`config.mk`:
```
export PLATFORM = ihp-sg13g2
export DESIGN_NAME = oled_draw_arbiter
export DESIGN_NICKNAME = d
export VERILOG_FILES = /design/src/rtl/oled_draw_arbiter.sv
export SDC_FILE = /design/constraint.sdc
export NUM_CORES = 1
export LEC_CHECK = 0
export BUFFER_PORTS_ARGS = -buffer_cell sg13g2_buf_2
export CORE_ASPECT_RATIO = 0.9
export CORE_UTILIZATION = 54
export CTS_BUF_LIST = sg13g2_buf_4 sg13g2_buf_8 sg13g2_buf_16
export DETAILED_ROUTE_END_ITERATION = 7
export GPL_ROUTABILITY_DRIVEN = 0
export PLACE_DENSITY_LB_ADDON = 0.3
export SETUP_SLACK_MARGIN = 0.4
export SLEW_MARGIN = 20
export SYNTH_ARGS = -nofsm -noshare
export SYNTH_HDL_FRONTEND = slang
export SYNTH_SLANG_ARGS = --single-unit
```
`constraint.sdc`:
```
create_clock -name clk_50m -period 1.4 [get_ports clk_50m]
set_clock_uncertainty 0.2 [all_clocks]
set_input_delay 0.28 -clock clk_50m [delete_from_list [all_inputs] [get_ports clk_50m]]
set_output_delay 0.28 -clock clk_50m [all_outputs]
set_load 0.02 [all_outputs]
```
`src/rtl/oled_draw_arbiter.sv`:
```
// N-channel arbiter feeding one OLED character renderer: per-channel request FIFOs,
// round-robin or fixed-priority grant, one character in flight until drv_done or timeout.
module oled_draw_arbiter #(
  parameter int NUM_CH        = 2,
  parameter int FIFO_DEPTH    = 4,
  parameter int PRIORITY_MODE = 0,
  parameter int TIMEOUT       = 4096
) (
  input  logic                  clk_50m,
  input  logic                  rst,
  input  logic [NUM_CH-1:0]     req_start,
  input  logic [8*NUM_CH-1:0]   req_ascii,
  input  logic [7*NUM_CH-1:0]   req_x,
  input  logic [4*NUM_CH-1:0]   req_y,
  output logic                  start_out,
  output logic [7:0]            ascii_out,
  output logic [6:0]            x_out,
  output logic [3:0]            y_out,
  output logic [2:0]            grant_ch,
  input  logic                  drv_done,
  output logic                  busy,
  output logic [NUM_CH-1:0]     pending,
  output logic [NUM_CH-1:0]     ovf,
  input  logic [NUM_CH-1:0]     ovf_clr,
  output logic                  timeout_err
);

  localparam int CHW = $clog2(NUM_CH);
  localparam int AW  = $clog2(FIFO_DEPTH);
  localparam int CW  = AW + 1;
  localparam int TW  = (TIMEOUT > 0) ? $clog2(TIMEOUT + 1) : 1;
  localparam int EW  = 19;

  typedef enum logic {S_IDLE = 1'b0, S_WAIT = 1'b1} state_t;

  state_t            r_state;
  state_t            w_state_nxt;

  logic [EW-1:0]     r_mem    [NUM_CH][FIFO_DEPTH];
  logic [AW-1:0]     r_rd_ptr [NUM_CH];
  logic [AW-1:0]     r_wr_ptr [NUM_CH];
  logic [CW-1:0]     r_cnt    [NUM_CH];
  logic [CW-1:0]     w_cnt_nxt[NUM_CH];
  logic [NUM_CH-1:0] r_pending;
  logic [NUM_CH-1:0] r_ovf;
  logic [NUM_CH-1:0] w_push;
  logic [NUM_CH-1:0] w_pop;
  logic [NUM_CH-1:0] w_drop;

  logic [CHW-1:0]    r_last;
  logic [CHW-1:0]    w_sel;
  logic [CHW-1:0]    w_pos;
  logic              w_sel_vld;
  int                w_idx;

  logic [TW-1:0]     r_tcnt;
  logic              w_issue;
  logic              w_tmo;
  logic [EW-1:0]     w_head;

  logic              r_start;
  logic              r_tmo;
  logic [7:0]        r_ascii;
  logic [6:0]        r_x;
  logic [3:0]        r_y;
  logic [2:0]        r_grant;

  // Channel select: scan from farthest to nearest candidate so the nearest non-empty one wins
  always_comb begin
    w_sel     = '0;
    w_sel_vld = 1'b0;
    w_idx     = 0;
    w_pos     = '0;
    for (int k = NUM_CH; k >= 1; k--) begin
      w_idx     = (PRIORITY_MODE != 0) ? (k - 1) :
                  ((int'(r_last) + k >= NUM_CH) ? (int'(r_last) + k - NUM_CH) : (int'(r_last) + k));
      w_pos     = CHW'(w_idx);
      w_sel_vld = w_sel_vld | r_pending[w_pos];
      w_sel     = r_pending[w_pos] ? w_pos : w_sel;
    end
  end

  always_comb begin
    w_state_nxt = r_state;
    w_issue     = 1'b0;
    w_tmo       = 1'b0;
    case (r_state)
      S_IDLE: begin
        if (w_sel_vld) begin
          w_issue     = 1'b1;
          w_state_nxt = S_WAIT;
        end else begin
          w_state_nxt = S_IDLE;
        end
      end
      S_WAIT: begin
        if (drv_done) begin
          w_state_nxt = S_IDLE;
        end else if ((TIMEOUT > 0) && (r_tcnt == TW'(TIMEOUT))) begin
          w_tmo       = 1'b1;
          w_state_nxt = S_IDLE;
        end else begin
          w_state_nxt = S_WAIT;
        end
      end
      default: w_state_nxt = S_IDLE;
    endcase
  end

  // A full FIFO still accepts a write when its head leaves on the same edge
  always_comb begin
    w_push = '0;
    w_pop  = '0;
    w_drop = '0;
    for (int i = 0; i < NUM_CH; i++) begin
      w_pop[i]     = w_issue && (w_sel == CHW'(i));
      w_push[i]    = req_start[i] && ((r_cnt[i] < CW'(FIFO_DEPTH)) || w_pop[i]);
      w_drop[i]    = req_start[i] && !w_push[i];
      w_cnt_nxt[i] = r_cnt[i] + CW'(w_push[i]) - CW'(w_pop[i]);
    end
  end

  assign w_head = r_mem[w_sel][r_rd_ptr[w_sel]];

  always_ff @(posedge clk_50m) begin
    if (rst) begin
      r_state <= S_IDLE;
    end else begin
      r_state <= w_state_nxt;
    end
  end

  always_ff @(posedge clk_50m) begin
    if (rst) begin
      for (int i = 0; i < NUM_CH; i++) begin
        r_rd_ptr[i] <= '0;
        r_wr_ptr[i] <= '0;
        r_cnt[i]    <= '0;
      end
      r_pending <= '0;
      r_ovf     <= '0;
    end else begin
      for (int i = 0; i < NUM_CH; i++) begin
        if (w_push[i]) begin
          r_wr_ptr[i] <= r_wr_ptr[i] + AW'(1);
        end
        if (w_pop[i]) begin
          r_rd_ptr[i] <= r_rd_ptr[i] + AW'(1);
        end
        r_cnt[i]     <= w_cnt_nxt[i];
        r_pending[i] <= (w_cnt_nxt[i] != '0);
        r_ovf[i]     <= (r_ovf[i] & ~ovf_clr[i]) | w_drop[i];
      end
    end
  end

  // Entry storage needs no reset: pointers and counts define what is valid
  always_ff @(posedge clk_50m) begin
    for (int i = 0; i < NUM_CH; i++) begin
      if (w_push[i]) begin
        r_mem[i][r_wr_ptr[i]] <= {req_ascii[8*i +: 8], req_x[7*i +: 7], req_y[4*i +: 4]};
      end
    end
  end

  always_ff @(posedge clk_50m) begin
    if (rst) begin
      r_start <= 1'b0;
      r_tmo   <= 1'b0;
      r_ascii <= 8'h00;
      r_x     <= 7'h00;
      r_y     <= 4'h0;
      r_grant <= 3'd0;
      r_last  <= CHW'(NUM_CH - 1);
      r_tcnt  <= '0;
    end else begin
      r_start <= w_issue;
      r_tmo   <= w_tmo;
      if (w_issue) begin
        {r_ascii, r_x, r_y} <= w_head;
        r_grant <= 3'(w_sel);
        r_last  <= w_sel;
        r_tcnt  <= '0;
      end else if (r_state == S_WAIT) begin
        r_tcnt <= r_tcnt + TW'(1);
      end
    end
  end

  assign start_out   = r_start;
  assign ascii_out   = r_ascii;
  assign x_out       = r_x;
  assign y_out       = r_y;
  assign grant_ch    = r_grant;
  assign busy        = (r_state == S_WAIT);
  assign pending     = r_pending;
  assign ovf         = r_ovf;
  assign timeout_err = r_tmo;

endmodule
```
==> results_dict.tcl, run 1 <==
set metrics [dict create \
    fin_crit_ns 1.463 \
    vias_per_cell 5.593 \
    rows 44 \
    worst_slack_ns -0.06332 \
    htree_levels 2 \
    max_freq_mhz 683.4 \
    cts_buffer_depth 3 \
    cts_num_sinks 207 \
    die_w_microns 224.5 \
    synth_top_area_share_pct 58.08 \
    path_cells "buf_2 -> buf_8 -> inv_1 -> o21ai_1 -> buf_1 -> buf_2 -> buf_1 -> nand3_1 -> a221oi_1" \
    drc 0 \
    wire_per_inst_microns 27.92 \
    drv_fanout 0 \
    finalMaxSlewViolations 0 \
    setup.worst_path.class "register to register" \
    synthSimpleGateAreaFrac_pct 7.669 \
    outcome "finished with violations" \
    track_usage_pct 8.854 \
    drt_pass1_iterations 4 \
    final_nets 1244 \
    floorplan.initialDensity_pct 55.51 \
    layout_common_cells "tiehi (207), mux2_1 (183), dfrbpq_1 (171)" \
    dpl_cell_area_sq_um 20150 \
    drt_wl_total_microns 33510 \
    drv_cap 0 \
    io_buffers 71 \
    final_util_pct 78.06 \
    slew_headroom_pct 90.70 \
    nWellTaps 0 \
    hold_viol_final 0 \
    yosysTopAreaCell "dfrbpq_1" \
    synth_cells 738 \
    cts_tree "built" \
    grt_start_max_net_pins 9 \
    synth_compound_gate_area_share_pct 5.362 \
    synth_warnings 1 \
    startpoint_type "register" \
    whs_path_depth 2 \
    finalCritPeriodShare_pct 104.5 \
    grt_pass1_vias 7084 \
    die-area_sq_um 46160 \
    cts_buffers 31 \
    ys_seq_area_share_pct 58.08 \
    max-vdd-ir-drop_uv 15020 \
    cellPowerDensity_nw_per_um2 954.2 \
    endpoint_kind "register" \
    cts.clk_slew.worst_paths_ns 0.03 \
    dp_hpwl_microns 22210 \
    area_delta_synth_final_pct 40.62 \
    grt_pass1_wl_microns 48430 \
    antennaDiodeCount 0 \
    synthMuxAreaShare_pct 23.16 \
    core_area_sq_um 31450 \
    fin_setup_tns_ns -0.1108 \
    setup_violations 6 \
    violations "negative setup slack" \
    insertion_delay_ns 0.30 \
    synth_area_leaders "dfrbpq_1 (58%), mux2_1 (19%), mux4_1 (4.1%)" \
    route.vias.total 6712 \
    antenna_found_initial 0 \
    drt-initial-drc-count 327 \
    arrival_ns 1.40 \
    p_leak_uw 0.6876 \
    finalInstanceArea_sq_um 24550 \
    hold_end "r_mem[0][58]" \
    max_stage_delay_ns 0.21 \
    worst_slew_pin_slew_ns 0.2331 \
    avgSynthCellArea_sq_um 23.66 \
    grt-ovfl-total 0 \
    reg2reg_slack_ns -0.06 \
    die_h_microns 205.6 \
    ys_ff_latch 207 \
    cts_root_buf "buf_8" \
    r2r_start "pending[1]" \
    hp-start "req_y[1]" \
    synth_comb_area_leader "multiplexers" \
    crit_path_max_fanout 5 \
    reg2regPathDepth 9 \
    synthFlopType "dfrbpq_1" \
    critPathRequiredTime_ns 1.34 \
    hold_class "input pin to register" \
    rsz0062_at_grt "yes" \
    ant_nets 0 \
    synth_area_sq_um 17460 \
    synth_xor_xnor_area_share_pct 1.496 \
    regToRegEndpoint "ascii_out[7]" \
    post_synth_num_cell_types 33 \
    drive_above_1_share_pct 23.50 \
    final_common_cell "tiehi" \
    crit_slowest_cell "dfrbpq_2" \
    ioPinCount 74 \
]
## worst max-delay path: cells and delay by family (launching register included)
kind	cells	cell delay, ns
buffers and inverters	6	0.47
AO/OA/AOI/OAI	2	0.31
flip-flops	1	0.21
AND/OR/NAND/NOR	1	0.10
## layout make-up
type,instances,area [sq um]
flip-flops and latches,207,10210
multi-input cells,448,6809
tie cells,209,1517
repair buffers,283,4511
fillers,1093,6902
clock inverters,1,5.443
clock buffers,33,1388
inverters,19,116.1
## registers in the layout (all words and copies together) (netlist names), 2 cells and up
register and count:
ovf 2, x_out 7, ascii_out 8, r_mem 152
r_rd_ptr 4, r_tcnt 13, pending 2, r_wr_ptr 4
y_out 4, r_cnt 6
## cell families after synthesis
logic type / Yosys count
AOI/OAI and AO/OA: 89
other: 2
muxes: 202
buffers and inverters: 81
and+or+nand+nor: 139
xor gates and xnor gates: 18
DFF: 207
## routing by layer
layer   routed length (microns)  vias to the layer above  GRT usage [%]
Metal1                        -                     3576              -
Metal2                    18380                     3025          21.77
Metal3                    14500                      111          14.46
Metal4                      627                        0              0
Metal5                        0                        -              0
## worst max-delay path by stage
| stage | from | endpoint | depth (start not counted) |
|---|---|---|---|
| after floorplan | pending[0] | r_mem[1][65] | 8 |
| after global placement | busy | r_mem[1][59] | 6 |
| after detailed placement | rst | ascii_out[3] | 6 |
| after CTS | r_last | r_mem[0][70] | 7 |
| after global routing | pending[1] | ascii_out[7] | 9 |
| final | pending[1] | ascii_out[7] | 9 |
## what timing repair did
item | CTS | global route
gates cloned | 0 | 0
endpoints found under the hold margin | 51 | 4
hold buffers | 22 | 4
endpoints found under the setup margin | 232 | 233
pin swaps | 28 | 30
gates resized for setup | 163 | 51
setup buffers | 54 | 40
## stage by stage
step	worst slack [ns]	power (uW)	instances	hold WS, ns
after floorplan	0.002631	15750	945	0.08763
after global placement	-0.02222	16820	1046	0.09830
after detailed placement	-0.03025	16970	1046	0.1007
after CTS	0.05886	22740	1156	-0.005799
after global routing	-0.1742	24280	1200	0.001743
final	-0.06332	23430	1200	0.01237
## where the power goes
group	switching (uW)	internal, uW
Clock	1680	3150
Combinational	2310	3920
Sequential	995	11400
## cell usage after synthesis, types with 2 or more instances
master and number:
buf_4 9, nand2b_1 4, a21oi_1 39, nand3_1 12
nand4_1 10, nand3b_1 2, o21ai_1 25, buf_2 13
nand2_1 13, and4_1 18, and3_1 4, dfrbpq_1 207
nor3_1 9, nor4_1 4, a21o_1 2, mux4_1 19
nor2_1 32, mux2_1 183, xor2_1 8, inv_1 19
a221oi_1 22, nor2b_1 23, and2_1 4, xnor2_1 10
buf_1 35, buf_8 5
No activity file was read; power rests on OpenSTA's default activity.
==> inputs of run 2 (changes only) <==
Settings changed: GPL_TIMING_DRIVEN from default to 0.
==> results_dict.tcl, run 2 (same netlist as run 1, synthesis figures left out) <==
set metrics [dict create \
    layout_common_cells "tiehi (207), mux2_1 (183), dfrbpq_1 (179)" \
    violations "negative setup slack" \
    fin_crit_ns 1.759 \
    ioPinCount 74 \
    hold_viol_final 0 \
    wl_metal2_microns 23870 \
    insertion_delay_ns 0.30 \
    arrival_ns 1.72 \
    setup.worst_path.class "register to register" \
    crit_path_max_fanout 5 \
    grt_pass1_vias 7716 \
    hold_class "input pin to register" \
    dpl_cell_area_sq_um 20440 \
    largest_reg_flops 152 \
    die-area_sq_um 46160 \
    endpoint_kind "register" \
    cts_root_buf "buf_8" \
    cts_buffers 31 \
    ant_nets 0 \
    rsz0062_at_grt "yes" \
    setup_violations 198 \
    max-vdd-ir-drop_uv 12100 \
    htree_levels 2 \
    antennaDiodeCount 0 \
    startpoint_type "register" \
    final_nets 1292 \
    finalMaxSlewViolations 0 \
    worst_slew_pin_slew_ns 0.3221 \
    antenna_found_initial 0 \
    floorplan.initialDensity_pct 55.51 \
    core_area_sq_um 31450 \
    route.vias.total 7997 \
    rows 44 \
    grt-ovfl-total 0 \
    io_buffers 71 \
    area_delta_synth_final_pct 48.84 \
    wl_metal4_microns 3459 \
    cts_tree "built" \
    slew_headroom_pct 87.15 \
    vias_per_cell 6.408 \
    cellPowerDensity_nw_per_um2 953.6 \
    dp_hpwl_microns 22920 \
    drt_wl_total_microns 45350 \
    critPathRequiredTime_ns 1.36 \
    grt_start_max_net_pins 9 \
    drc 0 \
    wl_metal3_microns 18010 \
    drt-initial-drc-count 677 \
    cts_num_sinks 207 \
    die_w_microns 224.5 \
    final_common_cell "tiehi" \
    max_freq_mhz 568.5 \
    die_h_microns 205.6 \
    drv_cap 0 \
    drive_above_1_share_pct 25.16 \
    dp_slack_ns -0.7487 \
    drt_pass1_iterations 4 \
    p_leak_uw 0.6557 \
    wire_per_inst_microns 36.34 \
    outcome "finished with violations" \
    finalInstanceArea_sq_um 25990 \
    grt_pass1_wl_microns 57200 \
    cts_buffer_depth 3 \
    track_usage_pct 10.75 \
    nWellTaps 0 \
    cts.clk_slew.worst_paths_ns 0.03 \
    finalCritPeriodShare_pct 125.6 \
    worst_slack_ns -0.3589 \
    drv_fanout 0 \
    holdWs_ns 0.02204 \
]
[run 2: worst max-delay path, cell delays in order, from the launching register on]
cell	delay (ns)
dfrbpq_2	0.19
buf_8	0.08
buf_16	0.06
buf_1	0.10
buf_16	0.09
buf_8	0.06
buf_1	0.08
buf_8	0.08
and4_1	0.14
buf_2	0.10
buf_2	0.10
nand2_1	0.08
xor2_1	0.13
nor2_1	0.11
[run 2: timing repair]
item,CTS,global route
setup buffers,73,45
hold endpoints to repair,103,2
endpoints found under the setup margin,233,234
pin swaps,33,15
hold buffers,34,2
gates resized for setup,237,77
[run 2: final cells by class]
cell class / count / area (sq um)
repair buffers: 269 / 4745
flip-flops and latches: 207 / 10190
clock inverters: 1 / 5.443
multi-input cells: 448 / 6797
plain buffers: 62 / 1228
tie cells: 209 / 1517
fillers: 914 / 5467
inverters: 19 / 116.1
clock buffers: 33 / 1388
[run 2: per-layer routing]
layer	share of wire, %	global-route usage (%)
Metal5	0.024	0
Metal3	40	16.64
Metal2	53	26.98
Metal4	7.6	0.6747
[run 2: worst paths after layout]
kind                      from           end  slack, ns  depth (start not counted)
hold reg to reg   r_mem[0][70]  r_mem[0][70]       0.12                          1
setup / recovery          busy     r_tcnt[4]      -0.36                         13
setup reg to reg          busy     r_tcnt[4]      -0.36                         13
hold / removal       req_x[12]  r_mem[1][47]       0.02                          2
[run 2: power by group]
group / total, uW / switching (uW) / internal [uW]
registers: 12400 / 1050 / 11400
logic: 7430 / 2900 / 4530
clock network: 4950 / 1790 / 3150
total: 24800 / 5740 / 19000
[run 2: metrics by stage]
stage	utilization (%)	total power, uW	TNS, ns	instances
CTS	79.13	23380	-15.37	1201
detailed placement	64.99	17110	-73.23	1060
finish	82.62	24780	-44.01	1248
global route	82.62	25470	-51.23	1248
floorplan	-	15750	0	945
global placement	63.98	16830	-5.113	1016
